`src/rtl/serdes_seq_pkg.sv`:
```
// rtl/serdes_seq_pkg.sv - shared types, width limits and width check for the serdes tx sequencer
package serdes_seq_pkg;

    typedef enum logic [1:0] {
        IDLE   = 2'd0,
        SETTLE = 2'd1,
        ALIGN  = 2'd2,
        RUN    = 2'd3
    } seq_state_t;

    localparam logic [3:0] WIDTH_MIN = 4'd3;
    localparam logic [3:0] WIDTH_MAX = 4'd10;

    // A serialization ratio the word counter and core clock divider can honour.
    function automatic logic width_legal(input logic [3:0] width);
        return (width >= WIDTH_MIN) && (width <= WIDTH_MAX);
    endfunction

endpackage

```
`src/rtl/serdes_tx_sequencer_if.sv`:
```
// rtl/serdes_tx_sequencer_if.sv - per-lane enable/valid/load/underflow bundle
interface serdes_tx_sequencer_if #(
    parameter int NUM_LANES = 4
);
    logic [NUM_LANES-1:0] lane_en;
    logic [NUM_LANES-1:0] lane_valid;
    logic                 underflow_clr;
    logic [NUM_LANES-1:0] lane_load;
    logic [NUM_LANES-1:0] underflow;

    // Lane side: supplies enables, word availability and the flag clear.
    modport master (
        output lane_en,
        output lane_valid,
        output underflow_clr,
        input  lane_load,
        input  underflow
    );

    // Sequencer side: gates the loads and reports starved lanes.
    modport slave (
        input  lane_en,
        input  lane_valid,
        input  underflow_clr,
        output lane_load,
        output underflow
    );
endinterface

```
`src/rtl/serdes_seq_lane_mon.sv`:
```
// rtl/serdes_seq_lane_mon.sv - one lane's load gating and sticky underflow flag
module serdes_seq_lane_mon (
    input  logic clk,
    input  logic reset,
    input  logic word_load,
    input  logic lane_en,
    input  logic lane_valid,
    input  logic underflow_clr,
    output logic lane_load,
    output logic underflow
);

    logic starved;

    assign lane_load = word_load & lane_en & lane_valid;
    assign starved   = word_load & lane_en & ~lane_valid;

    // Sticky flag: a starved load slot sets it and beats a simultaneous clear.
    always_ff @(posedge clk or negedge reset) begin
        if (!reset) begin
            underflow <= 1'b0;
        end else if (starved) begin
            underflow <= 1'b1;
        end else if (underflow_clr) begin
            underflow <= 1'b0;
        end
    end

endmodule

```
`src/rtl/serdes_tx_sequencer.sv`:
```
// rtl/serdes_tx_sequencer.sv - PLL settle, bond alignment and word-slot sequencing for tx lanes
module serdes_tx_sequencer
    import serdes_seq_pkg::*;
#(
    parameter int NUM_LANES   = 4,
    parameter int LOCK_DELAY  = 256,
    parameter int BOND_MASTER = 1
) (
    input  logic                 clk,
    input  logic                 reset,
    input  logic                 pll_lock,
    input  logic [3:0]           cfg_width,
    input  logic                 bond_sync_in,
    output logic                 bond_sync_out,
    output logic                 core_clk,
    output logic                 word_load,
    output logic                 cfg_err,
    output logic [1:0]           state,
    output logic                 running,
    serdes_tx_sequencer_if.slave lanes
);

    localparam int LCW = (LOCK_DELAY > 1) ? $clog2(LOCK_DELAY) : 1;
    localparam logic [LCW-1:0] LOCK_LAST = LCW'(LOCK_DELAY - 1);

    seq_state_t           state_q;
    seq_state_t           state_d;
    logic [LCW-1:0]       lock_cnt;
    logic [3:0]           word_cnt;
    logic [3:0]           width_q;
    logic [NUM_LANES-1:0] lane_load_w;
    logic [NUM_LANES-1:0] underflow_w;

    // Next state and all state-derived outputs; lock loss wins over every advance.
    always_comb begin
        state_d       = state_q;
        bond_sync_out = 1'b0;
        core_clk      = 1'b0;
        word_load     = 1'b0;
        cfg_err       = 1'b0;
        running       = 1'b0;
        case (state_q)
            IDLE: begin
                cfg_err = !width_legal(cfg_width);
                if (pll_lock && width_legal(cfg_width)) begin
                    state_d = SETTLE;
                end
            end
            SETTLE: begin
                if (!pll_lock) begin
                    state_d = IDLE;
                end else if (lock_cnt == LOCK_LAST) begin
                    state_d = ALIGN;
                end
            end
            ALIGN: begin
                bond_sync_out = (BOND_MASTER != 0);
                if (!pll_lock) begin
                    state_d = IDLE;
                end else if ((BOND_MASTER != 0) || bond_sync_in) begin
                    state_d = RUN;
                end
            end
            RUN: begin
                running   = 1'b1;
                word_load = (word_cnt == width_q - 4'd1);
                core_clk  = (word_cnt < (width_q >> 1));
                if (!pll_lock) begin
                    state_d = IDLE;
                end
            end
            default: state_d = IDLE;
        endcase
    end

    // State register.
    always_ff @(posedge clk or negedge reset) begin
        if (!reset) begin
            state_q <= IDLE;
        end else begin
            state_q <= state_d;
        end
    end

    // Width latch on IDLE exit, settle counter, and the word slot counter that restarts at RUN entry.
    always_ff @(posedge clk or negedge reset) begin
        if (!reset) begin
            width_q  <= WIDTH_MIN;
            lock_cnt <= '0;
            word_cnt <= '0;
        end else begin
            if ((state_q == IDLE) && (state_d == SETTLE)) begin
                width_q <= cfg_width;
            end
            if ((state_q == SETTLE) && (state_d == SETTLE)) begin
                lock_cnt <= lock_cnt + LCW'(1);
            end else begin
                lock_cnt <= '0;
            end
            if ((state_q == RUN) && (state_d == RUN)) begin
                word_cnt <= (word_cnt == width_q - 4'd1) ? 4'd0 : word_cnt + 4'd1;
            end else begin
                word_cnt <= '0;
            end
        end
    end

    assign state = state_q;

    for (genvar i = 0; i < NUM_LANES; i++) begin : g_lane
        serdes_seq_lane_mon u_mon (
            .clk           (clk),
            .reset         (reset),
            .word_load     (word_load),
            .lane_en       (lanes.lane_en[i]),
            .lane_valid    (lanes.lane_valid[i]),
            .underflow_clr (lanes.underflow_clr),
            .lane_load     (lane_load_w[i]),
            .underflow     (underflow_w[i])
        );
    end

    assign lanes.lane_load = lane_load_w;
    assign lanes.underflow = underflow_w;

endmodule

```
`src/flat_wrapper.sv`:
```
// flat-port wrapper written by rule: the top's interface ports become plain ports
module serdes_tx_sequencer_flat import serdes_seq_pkg::*;
#(
    parameter int NUM_LANES   = 4,
    parameter int LOCK_DELAY  = 256,
    parameter int BOND_MASTER = 1
)
  (clk, reset, pll_lock, cfg_width, bond_sync_in, bond_sync_out, core_clk, word_load, cfg_err, state, running, lanes_lane_en, lanes_lane_valid, lanes_underflow_clr, lanes_lane_load, lanes_underflow);
  serdes_tx_sequencer_if #(.NUM_LANES(NUM_LANES)) lanes_i ();
  input  logic clk;
  input  logic reset;
  input  logic pll_lock;
  input  logic [3:0] cfg_width;
  input  logic bond_sync_in;
  output logic bond_sync_out;
  output logic core_clk;
  output logic word_load;
  output logic cfg_err;
  output logic [1:0] state;
  output logic running;
  input wire logic [$bits(lanes_i.lane_en)-1:0] lanes_lane_en;
  input wire logic [$bits(lanes_i.lane_valid)-1:0] lanes_lane_valid;
  input wire logic [$bits(lanes_i.underflow_clr)-1:0] lanes_underflow_clr;
  output wire logic [$bits(lanes_i.lane_load)-1:0] lanes_lane_load;
  output wire logic [$bits(lanes_i.underflow)-1:0] lanes_underflow;
  assign lanes_i.lane_en = lanes_lane_en;
  assign lanes_i.lane_valid = lanes_lane_valid;
  assign lanes_i.underflow_clr = lanes_underflow_clr;
  assign lanes_lane_load = lanes_i.lane_load;
  assign lanes_underflow = lanes_i.underflow;
  serdes_tx_sequencer #(.NUM_LANES(NUM_LANES), .LOCK_DELAY(LOCK_DELAY), .BOND_MASTER(BOND_MASTER)) u_core (.clk(clk), .reset(reset), .pll_lock(pll_lock), .cfg_width(cfg_width), .bond_sync_in(bond_sync_in), .bond_sync_out(bond_sync_out), .core_clk(core_clk), .word_load(word_load), .cfg_err(cfg_err), .state(state), .running(running), .lanes(lanes_i));
endmodule
```
`config.mk`:
```
export PLATFORM = ihp-sg13g2
export DESIGN_NAME = serdes_tx_sequencer_flat
export DESIGN_NICKNAME = d
export VERILOG_FILES = /design/src/rtl/serdes_seq_pkg.sv /design/src/rtl/serdes_tx_sequencer_if.sv /design/src/rtl/serdes_seq_lane_mon.sv /design/src/rtl/serdes_tx_sequencer.sv /design/src/flat_wrapper.sv
export SDC_FILE = /design/constraint.sdc
export NUM_CORES = 1
export LEC_CHECK = 0
export ABC_AREA = 1
export BUFFER_PORTS_ARGS = -buffer_cell sg13g2_buf_2
export CAP_MARGIN = 20
export CORE_MARGIN = 20
export CORE_UTILIZATION = 54
export CTS_CLUSTER_SIZE = 4
export DETAILED_ROUTE_END_ITERATION = 8
export PLACE_DENSITY = 0.82
export SLEW_MARGIN = 20
export SYNTH_ARGS = -nofsm -noshare
export SYNTH_HDL_FRONTEND = slang
export SYNTH_SLANG_ARGS = --single-unit
export TNS_END_PERCENT = 10
```
`constraint.sdc`:
```
create_clock -name clk -period 1.7 [get_ports clk]
set_input_delay 0.17 -clock clk [delete_from_list [all_inputs] [get_ports clk]]
set_output_delay 0.17 -clock clk [all_outputs]
set_load 0.01 [all_outputs]
```
==> Word level (Yosys, flattened, before mapping) <==
Cells that the tools add are included.
{ "word_totals": {"input_bits": 17, "elab_cells": 67, "output_inout_bits": 15, "reg_bits": 22} }
{ "classes": {"n_addsub": 3, "n_reduce_logical": 11, "n_mux": 19, "n_lt_le_gt_ge": 3, "eq_ne": 7, "bitwise": 16} }
{ "op_table": {"columns": ["cell", "n"], "rows": [
  ["$and A1 B1 Y1", 12],
  ["$mux W1", 10],
  ["$mux W2", 5],
  ["$add A8 B1 Y8 const B", 1],
  ["$eq A8 B8 Y1 const B", 1],
  ["$mux W4", 2],
  ["$mux W8", 1],
  ["$pmux W2 S4", 1],
  ["$reduce_bool A2 Y1", 4],
  ["$eq A2 B2 Y1 const B", 3],
  ["$logic_and A1 B1 Y1", 5],
  ["$add A4 B1 Y4 const B", 1],
  ["$eq A2 B1 Y1 const B", 2],
  ["$eq A4 B4 Y1", 1],
  ["$ge A4 B2 Y1 const B", 1],
  ["$le A4 B4 Y1 const B", 1],
  ["$lt A4 B3 Y1", 1],
  ["$not A1 Y1", 4],
  ["$sub A4 B1 Y4 const B", 1],
  ["$logic_not A2 Y1", 1],
  ["$logic_not A1 Y1", 1]
]} }

==> Depth between registers and ports, before layout <==
Gate-level depths: netlist (run 1).
{ "logic_depth": {"ltp_word": 8, "ltp_mapped": 9, "mapped_depth_nobuf": 9} }

==> Modules after synthesis <==
From an unflattened synthesis (run 1), not the netlist that was laid out.
{ "hier_totals": {"hier_cells": 135, "hier_area_um2": 2092.0} }
{ "by_module_without_submodules": {"columns": ["mod", "seq_area_each_um2", "n_inst", "area_each_um2", "cells_each"], "rows": [
  ["serdes_tx_sequencer", 881.8, 1, 1714.6, 111],
  ["serdes_seq_lane_mon", 49.0, 4, 94.3, 6]
]} }

==> Worst setup path after synthesis (run 1) <==
Ideal clock, no wire load.
{ "synth_timing": {"kind": "reg2out", "from": "reg u_core.width_q[1]", "to": "out lanes_lane_load[0]", "n_path_buf": 2, "t_arrival_ps": 938, "path_stages_with_launch": 10, "path_slack_ps": 592, "t_required_ps": 1530, "cell_sequence": "dfrbpq_1 > buf_8 > nand2_2 > nand2_2 > nand2_1 > nand2_1 > nand2_2 > nor3_2 > and3_1 > buf_1"} }
{ "synth_between": {"elab_chain_cells": 5} }
{ "synth_lines": {"columns": ["element", "line_no", "text"], "rows": [
  ["start: declaration", "serdes_tx_sequencer.sv:30", "logic [3:0] width_q;"],
  ["start signal: assignment", "serdes_tx_sequencer.sv:93", "width_q <= cfg_width;"],
  ["$sub A4 B1 Y4", "serdes_tx_sequencer.sv:66", "word_load = (word_cnt == width_q - 4'd1);"],
  ["$eq A4 B4 Y1", "serdes_tx_sequencer.sv:66", null],
  ["$mux W1", "serdes_tx_sequencer.sv:42", "case (state_q)"],
  ["net word_load", "flat_wrapper.sv:17", "output logic word_load;"],
  ["$and A1 B1 Y1 (2 in a row)", "serdes_seq_lane_mon.sv:15", "assign lane_load = word_load & lane_en & lane_valid;"],
  ["end: declaration", "flat_wrapper.sv:24", "output wire logic [$bits(lanes_i.lane_load)-1:0] lanes_lane_load;"]
]} }
The timed path passes the listed nets, and every way through them passes these cells.

==> Final worst setup path (run 1) <==
{ "layout_timing": {"from": "reg u_core.width_q[1]", "to": "out lanes_lane_load[3]"} }
{ "layout_between": {"elab_chain_cells": 5} }
{ "layout_lines": {"columns": ["element", "line_no"], "rows": [
  ["$sub A4 B1 Y4", "serdes_tx_sequencer.sv:66"],
  ["$eq A4 B4 Y1", "serdes_tx_sequencer.sv:66"],
  ["$mux W1", "serdes_tx_sequencer.sv:42"],
  ["$and A1 B1 Y1 (2 in a row)", "serdes_seq_lane_mon.sv:15"]
]} }
No other way between the ends.

==> results of run 1 <==
## through the flow
| stage | hold WS [ns] | setup slack, ns | total power [mW] | util |
|---|---|---|---|---|
| after CTS | 0.1100 | 0.2181 | 1.074 | 0.6398 |
| after floorplan | 0.2514 | 0.5921 | 0.8782 | - |
| after global routing | 0.09721 | 0.09722 | 1.115 | 0.6398 |
| after detailed placement | 0.2706 | 0.4455 | 0.9119 | 0.6250 |
| after global placement | 0.2678 | 0.4952 | 0.9039 | 0.6250 |
| final | 0.1182 | 0.2267 | 1.069 | 0.6398 |
## critical path: cells and delay by family (launching register included)
family	cells	cell delay, ns
simple gates	5	0.57
flops	1	0.29
buf+inv	2	0.25
## worst paths after layout
check / cells past startpoint / to / start
worst min-delay path: 2 / u_core.width_q[0] / cfg_width[0]
worst max-delay path: 7 / lanes_lane_load[3] / u_core.width_q[1]
min in group asynchronous: 1 / u_core.lock_cnt[2] / reset
max in group asynchronous: 3 / u_core.width_q[1] / reset
worst max register to register: 7 / u_core.g_lane[0].u_mon.underflow / u_core.width_q[1]
worst min register to register: 1 / u_core.lock_cnt[0] / u_core.lock_cnt[0]
## cell type report
class / instances / area (µm²) / share of cell area
sequential: 22 / 1078 / 0.4430
clock inverter: 2 / 10.89 / 0.004474
timing repair buffer: 34 / 301.2 / 0.1238
multi-input combinational: 97 / 910.8 / 0.3743
inverter: 16 / 87.09 / 0.03579
clock buffer: 5 / 45.36 / 0.01864
## layer usage
metal	share of wire	wire (µm)	vias up	GRT usage
Metal1	-	-	537	-
Metal4	0.028	102	0	0.001379
Metal3	0.32	1136	24	0.05803
Metal2	0.66	2355	413	0.1605
Metal5	0	0	-	0
## layout by cell type, fill, tap and decap left out
| cell | n |
|---|---|
| a21o_1 | 1 |
| a21oi_1 | 2 |
| a221oi_1 | 1 |
| and3_1 | 4 |
| buf_1 | 4 |
| buf_2 | 35 |
| dfrbpq_1 | 22 |
| inv_1 | 18 |
| mux2_1 | 1 |
| nand2_1 | 24 |
| nand2_2 | 7 |
| nand2b_1 | 2 |
| nand3_1 | 11 |
| nor2_1 | 13 |
| nor2_2 | 1 |
| nor2b_1 | 1 |
| nor2b_2 | 3 |
| nor3_1 | 15 |
| nor3_2 | 1 |
| o21ai_1 | 4 |
| xnor2_1 | 3 |
| xor2_1 | 3 |
## cells by family after synthesis
group	after synthesis	share of synthesized area
buffers and inverters	25	0.07822
AO/OA/AOI/OAI	8	0.03785
XOR/XNOR	6	0.04037
flip-flops	22	0.4996
multiplexers	1	0.008410
AND/OR/NAND/NOR	82	0.3356
## sequential cells by signal, indices dropped and copies added (netlist names)
| signal | cells |
|---|---|
| u_core.width_q | 4 |
| u_core.word_cnt | 4 |
| u_core.lock_cnt | 8 |
| u_core.state | 2 |
| u_core.g_lane.u_mon.underflow | 4 |
## power by group
group / internal, mW / total [mW] / switching [mW]
Sequential: 0.738 / 0.773 / 0.0349
Combinational: 0.0567 / 0.126 / 0.0689
Clock: 0.0623 / 0.170 / 0.107
==> summary.md, run 1 <==
| Metric | Value |
|---|---|
| Outcome | `finished, final reports clean` |
| Top post-synthesis cells by count | `nand2_1 (24), dfrbpq_1 (22), inv_1 (16)` |
| WP data arrival | `1.30 ns` |
| IO Port Bufs | `30` |
| Worst setup EP type | `output port` |
| CTS Buffer Depth | `2` |
| Primary FF master, synth | `dfrbpq_1` |
| Clock Tree Root | `buf_2` |
| 1st-pass router iterations | `4` |
| Hold-fix buffers at CTS | `0` |
| Post-Synthesis Cells | `144` |
| Total gr overflow | `0` |
| Post-synth top area share | `0.4996` |
| Routed wire per std cell | `20.41 µm` |
| Seq/Total Area, Yosys | `0.4996` |
| Nets@finish | `193` |
| Fmax | `0.6788 GHz` |
| Final TNS setup | `0 ns` |
| Post-CTS Setup Inserts | `0` |
| DRT antenna net count | `0` |
| Final WL | `3.593 mm` |
| Number of global-route vias before repair | `947` |
| Largest net degree at the start of global routing | `9` |
| Setup Skew | `0.008416 ns` |
| Cell variety after synth | `22` |
| Startpoint Class | `register` |
| Total core area | `3803 µm²` |
| Post-synthesis cell area | `2157 µm²` |
| TAP cells | `0` |
| Fin crit share | `0.8666` |
| Initial DRC Count | `61` |
| Post-DP Area | `2377 µm²` |
| Initial antenna violation count | `0` |
| Max cap viols | `0` |
| Dpl hpwl | `2.974 mm` |
| Resize count post-CTS | `0` |
| Non-filler cells, final | `176` |
| Final min period | `1.473 ns` |
| Required time of the critical path | `1.53 ns` |
| CTS Buf Count | `5` |
| Max stage delay on crit path | `0.29 ns` |
| Worst slew pin tran | `0.2073 ns` |
| Drt drc | `0` |
| Initial Util | `0.5673` |
| Yosys reg bits | `22` |
| DIE WIDTH | `103.2 µm` |
| Clk Latency, worst-skew pair | `0.20 ns` |
| GP Congestion | `0.4590` |
| Final hold vios | `0` |
| Slew HR | `0.9173` |
| Htree depth | `2` |
| Power density cells | `439.1 nW/µm²` |
| Critical path fanouts, max | `8` |
| CTS tree | `done` |
| GRT Util Overall | `0.05128` |
| Number of fillers in the final layout | `201` |
| Mapped Nets | `161` |
| Hold Path Class | `in -> reg` |
| I/O pin count | `32` |
| Post-route cell area | `2433 µm²` |
| Vias per cell | `5.534` |
| Post-synth top area cell | `dfrbpq_1` |
| Slew Viols, Final | `0` |
| CP Class | `reg -> out` |
| Global-route wire length before repair | `5.918 mm` |
| # clock sinks | `22` |
| Highest ir drop seen on vdd | `5233 µV` |
| Synth-to-Final Area Change | `12.78%` |
| Dpl cells | `169` |
| Crit path max-delay cell type | `dfrbpq_1` |
| P_leak | `96.43 nW` |
| Clock slew at reported path FFs | `0.06 ns` |
| Num rows | `16` |
| Dominant cell by count in the synthesized netlist | `nand2_1` |
| Syn. warnings | `1` |
| FF-to-FF setup slack | `0.56 ns` |
| Detailed-route via count | `974` |
| Die ar. | `10,650 µm²` |
| Critical path's most frequent cell | `nand3_1` |
| Synth area leaders | `dfrbpq_1 (50%), nand2_1 (8.1%), nor3_1 (6.3%)` |
| RSZ-0062 raised after global routing | `no` |
| Max-fanout violation count | `0` |
| Setup violators final | `0` |
| Critical-path cell list | `nand3_1 -> nand3_1 -> nand2_2 -> nor3_2 -> buf_1 -> and3_1 -> buf_2` |
| Avg Inst Size Synth | `14.98 µm²` |
| Share of cells above drive strength 1 | `0.2670` |
| Diodes inserted | `0` |
| Die span in y | `103.2 µm` |
No activity file was read; power rests on OpenSTA's default activity.
==> run 2, diff against run 1 <==
--- a/config.mk
+++ b/config.mk
@@ -8,10 +8,11 @@
 export ABC_AREA = 1
 export BUFFER_PORTS_ARGS = -buffer_cell sg13g2_buf_2
 export CAP_MARGIN = 20
-export CORE_MARGIN = 20
+export CORE_MARGIN = 25
 export CORE_UTILIZATION = 54
 export CTS_CLUSTER_SIZE = 4
 export DETAILED_ROUTE_END_ITERATION = 8
+export HOLD_SLACK_MARGIN = 0.12
 export PLACE_DENSITY = 0.82
 export SLEW_MARGIN = 20
 export SYNTH_ARGS = -nofsm -noshare
==> run 2 against run 1 <==
Sequential power hardly changed. First-iteration DRC count is 87% higher. Die area is 20% higher. Sequential cell count stayed put. Clock skew is 0.0023 ns lower. Sequential share of layout area is 0.46 points lower.
==> summary.md, run 2 (synthesis results as in run 1) <==
| Metric | Value |
|---|---|
| Outcome | `finished, final reports clean (unchanged)` |
| Max stage delay on crit path | `0.29 ns (about the same)` |
| Total core area | `3774 µm² (was 3803 µm²)` |
| Hold_ws | `0.1462 ns (was 0.1182 ns)` |
| Slew HR | `0.9137 (was 0.9173)` |
| Sequential standard cell area | `1078 µm² (unchanged)` |
| Clock Tree Root | `buf_2 (unchanged)` |
| Reg with most FFs | `u_core.lock_cnt (unchanged)` |
| Total gr overflow | `0 (unchanged)` |
| Die ar. | `12,820 µm² (was 10,650 µm²)` |
| Dpl cells | `168 (was 169)` |
| Setup slack at placement | `0.3955 ns (was 0.4455 ns)` |
| Most common cell after layout, fill and taps aside | `buf_2 (unchanged)` |
| Setup violators final | `0 (unchanged)` |
| Hold-fix buffers at CTS | `2 (was 0)` |
| # clock sinks | `22 (unchanged)` |
| Initial antenna violation count | `0 (unchanged)` |
| 1st-pass router iterations | `4 (unchanged)` |
| Hold depth | `3 (was 2)` |
| Origin of the critical flop-to-flop path | `u_core.width_q[1] (unchanged)` |
| Final WL | `4.101 mm (was 3.593 mm)` |
| Worst slew pin tran | `0.2163 ns (was 0.2073 ns)` |
| Critical-path cell list | `nand2_2 -> nor2_2 -> nand2_1 -> nand2_1 -> nand2_2 -> nor3_2 -> buf_1 -> and3_1 -> buf_2 (was nand3_1 -> nand3_1 -> nand2_2 -> nor3_2 -> buf_1 -> and3_1 -> buf_2)` |
| Hold_sp | `lanes_lane_en[2] (was cfg_width[0])` |
| TAP cells | `0 (unchanged)` |
| CP Class | `reg -> out (unchanged)` |
| Drt drc | `0 (unchanged)` |
| Required time of the critical path | `1.53 ns (about the same)` |
| Synth-to-Final Area Change | `13.96% (was 12.78%)` |
| CTS Buf Count | `5 (unchanged)` |
| Share of cells above drive strength 1 | `0.2655 (was 0.2670)` |
| Post-route cell area | `2459 µm² (was 2433 µm²)` |
| Fin util | `0.6514 (was 0.6398)` |
| Critical path fanouts, max | `8 (unchanged)` |
| Clk Latency, worst-skew pair | `0.19 ns (was 0.20 ns)` |
| Number of global-route vias before repair | `985 (was 947)` |
| Combinational power share | `0.123 (was 0.118)` |
| Htree depth | `2 (unchanged)` |
| Slew Viols, Final | `0 (unchanged)` |
| Most frequent cells in the layout | `buf_2 (35), nand2_1 (24), dfrbpq_1 (22) (unchanged)` |
| Sequential share of power | `0.722 (was 0.724)` |
| Initial Util | `0.5716 (was 0.5673)` |
| Global-route wire length before repair | `6.501 mm (was 5.918 mm)` |
| Initial DRC Count | `114 (was 61)` |
| Clock Power Share | `0.155 (was 0.159)` |
| CP delay by family, top | `simple AND/OR/NAND/NOR gates (unchanged)` |
| Final TNS setup | `0 ns (unchanged)` |
| Switch Pwr | `0.2128 mW (was 0.2110 mW)` |
| GRT Util Overall | `0.04736 (was 0.05128)` |
| WP data arrival | `1.35 ns (was 1.30 ns)` |
| Fin crit share | `0.8930 (was 0.8666)` |
| Reg2Reg Depth | `9 (was 7)` |
| Startpoint Class | `register (unchanged)` |
| Num rows | `16 (unchanged)` |
| Highest ir drop seen on vdd | `3330 µV (was 5233 µV)` |
| Resize count post-CTS | `0 (unchanged)` |
| I/O pin count | `32 (unchanged)` |
| Post-DP Area | `2370 µm² (was 2377 µm²)` |
| Max-fanout violation count | `0 (unchanged)` |
| Setup ws final | `0.1818 ns (was 0.2267 ns)` |
| Hold Path Class | `in -> reg (unchanged)` |
| Crit path max-delay cell type | `dfrbpq_1 (unchanged)` |
| Clock slew at reported path FFs | `0.06 ns (about the same)` |
| FF-to-FF setup slack | `0.52 ns (was 0.56 ns)` |
| RSZ-0062 raised after global routing | `no (unchanged)` |
| Worst setup EP type | `output port (unchanged)` |
| Detailed-route via count | `1,009 (was 974)` |
| CTS tree | `done (unchanged)` |
| Net Sw Frac | `0.1984 (was 0.1975)` |
| Largest register FFs | `8 (unchanged)` |
| Internal Pwr Total | `0.8598 mW (was 0.8574 mW)` |
| Vias per cell | `5.701 (was 5.534)` |
| Largest net degree at the start of global routing | `9 (unchanged)` |
| IO Port Bufs | `30 (unchanged)` |
| Number of fillers in the final layout | `198 (was 201)` |
| Final min period | `1.518 ns (was 1.473 ns)` |
| Non-filler cells, final | `177 (was 176)` |
| GP Congestion | `0.4741 (was 0.4590)` |
| Worst reg2reg endpoint | `u_core.g_lane[0].u_mon.underflow (unchanged)` |
| Final hold vios | `0 (unchanged)` |
| Setup Skew | `0.006071 ns (was 0.008416 ns)` |
| DIE WIDTH | `113.2 µm (was 103.2 µm)` |
| Power density cells | `436.3 nW/µm² (was 439.1 nW/µm²)` |
| Diodes inserted | `0 (unchanged)` |
| Hold Path End | `u_core.g_lane[2].u_mon.underflow (was u_core.width_q[0])` |
| Worst Path Buf+Inv | `2 (unchanged)` |
| Routed wire per std cell | `23.17 µm (was 20.41 µm)` |
| Max cap viols | `0 (unchanged)` |
| DRT antenna net count | `0 (unchanged)` |
| Post-CTS Setup Inserts | `0 (unchanged)` |
| Multi-input logic area | `910.8 µm² (unchanged)` |
| Overall power | `1.073 mW (was 1.069 mW)` |
| Nets@finish | `194 (was 193)` |
| Die span in y | `113.2 µm (was 103.2 µm)` |
| Fmax | `0.6587 GHz (was 0.6788 GHz)` |
| P_leak | `93.95 nW (was 96.43 nW)` |
| CTS Buffer Depth | `2 (unchanged)` |
| Dpl hpwl | `3.342 mm (was 2.974 mm)` |
run 2: routing by layer:
metal	share of wire	wire length, µm	GRT usage	up-vias
Metal4	0.019	77	0	2
Metal5	0.0024	10	0	-
Metal2	0.68	2803	0.1480	444
Metal3	0.30	1210	0.05357	25
Metal1	-	-	-	538
run 2: cell type report:
type	instances	share of cell area
sequential	22	0.4384
multi-input combinational	97	0.3705
timing repair buffer	35	0.1328
inverter	16	0.03542
clock buffer	5	0.01845
clock inverter	2	0.004428
run 2: power by group through the flow:
stage / clock [mW] / sequential, mW / combinational (mW)
2_1_floorplan: 0 / 0.774 / 0.104
3_3_place_gp: 0 / 0.785 / 0.120
3_5_place_dp: 0 / 0.788 / 0.127
4_1_cts: 0.169 / 0.775 / 0.130
5_1_grt: 0.189 / 0.778 / 0.149
6_report: 0.166 / 0.775 / 0.131
run 2: worst register-to-register path: stages (launching register included):
cell and delay, ns:
dfrbpq_1 0.29, nand2_2 0.11, nor2_2 0.05, nand2_1 0.05
nand2_1 0.05, nand2_2 0.07, nor3_2 0.11, buf_1 0.18
nand3_1 0.11, nand2_1 0.05
run 2: worst max path at each step:
stage / from / to / slack, ns / depth (start not counted)
after floorplan: u_core.width_q[1] / lanes_lane_load[0] / 0.59 / 9
after global placement: u_core.width_q[1] / lanes_lane_load[3] / 0.50 / 8
after detailed placement: u_core.width_q[1] / lanes_lane_load[2] / 0.40 / 9
after CTS: u_core.width_q[1] / lanes_lane_load[2] / 0.17 / 9
after global routing: u_core.width_q[1] / lanes_lane_load[2] / 0.02 / 9
final: u_core.width_q[1] / lanes_lane_load[2] / 0.18 / 9
==> run 3, diff against run 2 <==
--- a/config.mk
+++ b/config.mk
@@ -5,15 +5,14 @@
 export SDC_FILE = /design/constraint.sdc
 export NUM_CORES = 1
 export LEC_CHECK = 0
-export ABC_AREA = 1
 export BUFFER_PORTS_ARGS = -buffer_cell sg13g2_buf_2
 export CAP_MARGIN = 20
-export CORE_MARGIN = 25
+export CORE_MARGIN = 22
 export CORE_UTILIZATION = 54
 export CTS_CLUSTER_SIZE = 4
 export DETAILED_ROUTE_END_ITERATION = 8
 export HOLD_SLACK_MARGIN = 0.12
-export PLACE_DENSITY = 0.82
+export PLACE_DENSITY = 0.81
 export SLEW_MARGIN = 20
 export SYNTH_ARGS = -nofsm -noshare
 export SYNTH_HDL_FRONTEND = slang
==> run 3 against run 2 <==
Worst hold slack improved by 0.0040 ns. Critical endpoint is now word_load. Non-clock buffer count rose by 2. Total power rose by 1.2%. Via count rose by 0.40%. Sequential share of layout area fell by 1.5 points. Global-route usage barely moved. Clock skew rose by 0.0030 ns. Largest cell class unchanged.
==> summary.md, run 3 <==
| Metric | Value |
|---|---|
| Final WL | `3.937 mm (was 4.101 mm)` |
| Total gr overflow | `0 (unchanged)` |
| Clock slew at reported path FFs | `0.07 ns (was 0.06 ns)` |
| CTS tree | `done (unchanged)` |
| Startpoint Class | `register (unchanged)` |
| Hold_sp | `lanes_lane_en[2] (unchanged)` |
| DRT antenna net count | `0 (unchanged)` |
| Synth area leaders | `dfrbpq_1 (47%), xor2_1 (5.0%), nand4_1 (3.8%) (was dfrbpq_1 (50%), nand2_1 (8.1%), nor3_1 (6.3%))` |
| P_leak | `114.6 nW (was 93.95 nW)` |
| Reg2Reg Depth | `5 (was 9)` |
| Initial antenna violation count | `0 (unchanged)` |
| Hold depth | `3 (unchanged)` |
| Most common cell after layout, fill and taps aside | `buf_2 (unchanged)` |
| Seq/Total Area, Yosys | `0.4652 (was 0.4996)` |
| Clk Latency, worst-skew pair | `0.20 ns (was 0.19 ns)` |
| Final hold vios | `0 (unchanged)` |
| Overall power | `1.085 mW (was 1.073 mW)` |
| Post-synth top area cell | `dfrbpq_1 (unchanged)` |
| Largest net degree at the start of global routing | `9 (unchanged)` |
| Initial Util | `0.5523 (was 0.5716)` |
| Post-synth top area share | `0.4652 (was 0.4996)` |
| Resize count post-CTS | `0 (unchanged)` |
| Cell variety after synth | `27 (was 22)` |
| Post-Synthesis Cells | `141 (was 144)` |
| Fin crit share | `0.8052 (was 0.8930)` |
| Post-CTS Setup Inserts | `0 (unchanged)` |
| IO Port Bufs | `30 (unchanged)` |
| Slew Viols, Final | `0 (unchanged)` |
| Crit path from | `u_core.word_cnt[3] (was u_core.width_q[1])` |
| Initial DRC Count | `42 (was 114)` |
| Detailed-route via count | `1,013 (was 1,009)` |
| Outcome | `finished, final reports clean (unchanged)` |
| CTS Buf Count | `5 (unchanged)` |
| Drt drc | `0 (unchanged)` |
| Origin of the critical flop-to-flop path | `u_core.word_cnt[1] (was u_core.width_q[1])` |
| Num rows | `17 (was 16)` |
| Worst setup EP type | `output port (unchanged)` |
| Routed wire per std cell | `22.89 µm (was 23.17 µm)` |
| GRT Util Overall | `0.04687 (was 0.04736)` |
| WP data arrival | `1.20 ns (was 1.35 ns)` |
| Top post-synthesis cells by count | `dfrbpq_1 (22), nor2_1 (12), buf_1 (9), inv_1 (9) (was nand2_1 (24), dfrbpq_1 (22), inv_1 (16))` |
| Die span in y | `109.5 µm (was 113.2 µm)` |
| Final min period | `1.369 ns (was 1.518 ns)` |
| Setup Skew | `0.009107 ns (was 0.006071 ns)` |
| Die ar. | `11,990 µm² (was 12,820 µm²)` |
| Max-fanout violation count | `0 (unchanged)` |
| Final TNS setup | `0 ns (unchanged)` |
| Avg Inst Size Synth | `16.43 µm² (was 14.98 µm²)` |
| Mapped Nets | `158 (was 161)` |
| CTS Buffer Depth | `2 (unchanged)` |
| Yosys reg bits | `22 (unchanged)` |
| Nets@finish | `189 (was 194)` |
| Syn. warnings | `1 (unchanged)` |
| TAP cells | `0 (unchanged)` |
| Clock Tree Root | `buf_2 (unchanged)` |
| Vias per cell | `5.890 (was 5.701)` |
| Reg with most FFs | `u_core.lock_cnt (unchanged)` |
| Hold Path Class | `in -> reg (unchanged)` |
| DIE WIDTH | `109.5 µm (was 113.2 µm)` |
| Diodes inserted | `0 (unchanged)` |
| Setup violators final | `0 (unchanged)` |
| Largest register FFs | `8 (unchanged)` |
| # clock sinks | `22 (unchanged)` |
| Required time of the critical path | `1.53 ns (about the same)` |
| Power density cells | `426.2 nW/µm² (was 436.3 nW/µm²)` |
| CP Class | `reg -> out (unchanged)` |
| Highest ir drop seen on vdd | `2015 µV (was 3330 µV)` |
| Primary FF master, synth | `dfrbpq_1 (unchanged)` |
| Max cap viols | `0 (unchanged)` |
| Htree depth | `2 (unchanged)` |
| Synth-to-Final Area Change | `9.867% (was 13.96%)` |
| GP Congestion | `0.5865 (was 0.4741)` |
| Total core area | `4195 µm² (was 3774 µm²)` |
| Worst slew pin tran | `0.2171 ns (was 0.2163 ns)` |
| RSZ-0062 raised after global routing | `no (unchanged)` |
| Number of global-route vias before repair | `1,030 (was 985)` |
| 1st-pass router iterations | `4 (unchanged)` |
| Hold-fix buffers at CTS | `0 (was 2)` |
| Share of cells above drive strength 1 | `0.2267 (was 0.2655)` |
| Dpl hpwl | `3.240 mm (was 3.342 mm)` |
| Global-route wire length before repair | `6.278 mm (was 6.501 mm)` |
| Fmax | `0.7305 GHz (was 0.6587 GHz)` |
| Post-synthesis cell area | `2317 µm² (was 2157 µm²)` |
| Dominant cell by count in the synthesized netlist | `dfrbpq_1 (was nand2_1)` |
| Most frequent cells in the layout | `buf_2 (35), dfrbpq_1 (22), nor2_1 (12) (was buf_2 (35), nand2_1 (24), dfrbpq_1 (22))` |
| I/O pin count | `32 (unchanged)` |
| Slew HR | `0.9134 (was 0.9137)` |
| Critical path fanouts, max | `5 (was 8)` |
| Number of fillers in the final layout | `227 (was 198)` |
run 3: cell types whose count changed after synthesis, moves of 4 or more:
cell / change
nand2_1: -20
nor3_1: -10
nand4_1: +8
inv_1: -7
nand2_2: -7
a21oi_1: +5
and2_1: +5
nor2b_1: +5
xor2_1: +5
nand2b_1: +4
run 3: critical path, stage by stage, from the launching register on:
cell and delay [ns]:
dfrbpq_1 0.23, xor2_1 0.17, mux2_2 0.22, a21o_1 0.18
and3_1 0.11, buf_2 0.08
run 3: logic make-up after synthesis:
logic type / synth area share
mux: 0.04855
xor+xnor: 0.08144
flops: 0.4652
simple gates: 0.2514
buf+inv: 0.08614
compound gates: 0.06733
run 3: cell type report:
type                       instances  area [µm²]  share of cell area
timing repair buffer              37       323.0              0.1269
inverter                           9       48.99             0.01924
sequential                        22        1078              0.4234
multi-input combinational         97        1040              0.4084
clock buffer                       5       45.36             0.01782
clock inverter                     2       10.89            0.004277
run 3: path summary, 6_finish.rpt:
kind	slack, ns	to
worst max register to register	0.58	u_core.g_lane[0].u_mon.underflow
worst max-delay path	0.33	word_load
max in group asynchronous	1.06	u_core.lock_cnt[4]
worst min register to register	0.30	u_core.g_lane[2].u_mon.underflow
worst min-delay path	0.15	u_core.g_lane[2].u_mon.underflow
min in group asynchronous	0.17	u_core.lock_cnt[5]
run 3: per-stage QoR:
stage          worst slack, ns  hold slack (ns)  instance area (µm²)    util  cells
2_1_floorplan           0.6853           0.2614                 2317       -    141
3_3_place_gp            0.5757           0.2814                 2489  0.5934    165
3_5_place_dp            0.5626           0.2852                 2489  0.5934    165
4_1_cts                 0.3334           0.1483                 2546  0.6068    172
5_1_grt                 0.2448           0.1452                 2546  0.6068    172
6_report                0.3312           0.1502                 2546  0.6068    172
run 3: per-layer routing:
metal   track usage  wire length (µm)  share of wire  vias to the layer above
Metal4            0                19         0.0048                        0
Metal1            -                 -              -                      548
Metal2       0.1100              1987           0.50                      457
Metal5            0                 0              0                        -
Metal3      0.08090              1931           0.49                        8
run 3: power by group:
part | switching [mW] | internal, mW | total, mW
Clock | 0.108 | 0.0623 | 0.170
Combinational | 0.0889 | 0.0738 | 0.163
Sequential | 0.0206 | 0.732 | 0.752
Total | 0.217 | 0.868 | 1.09
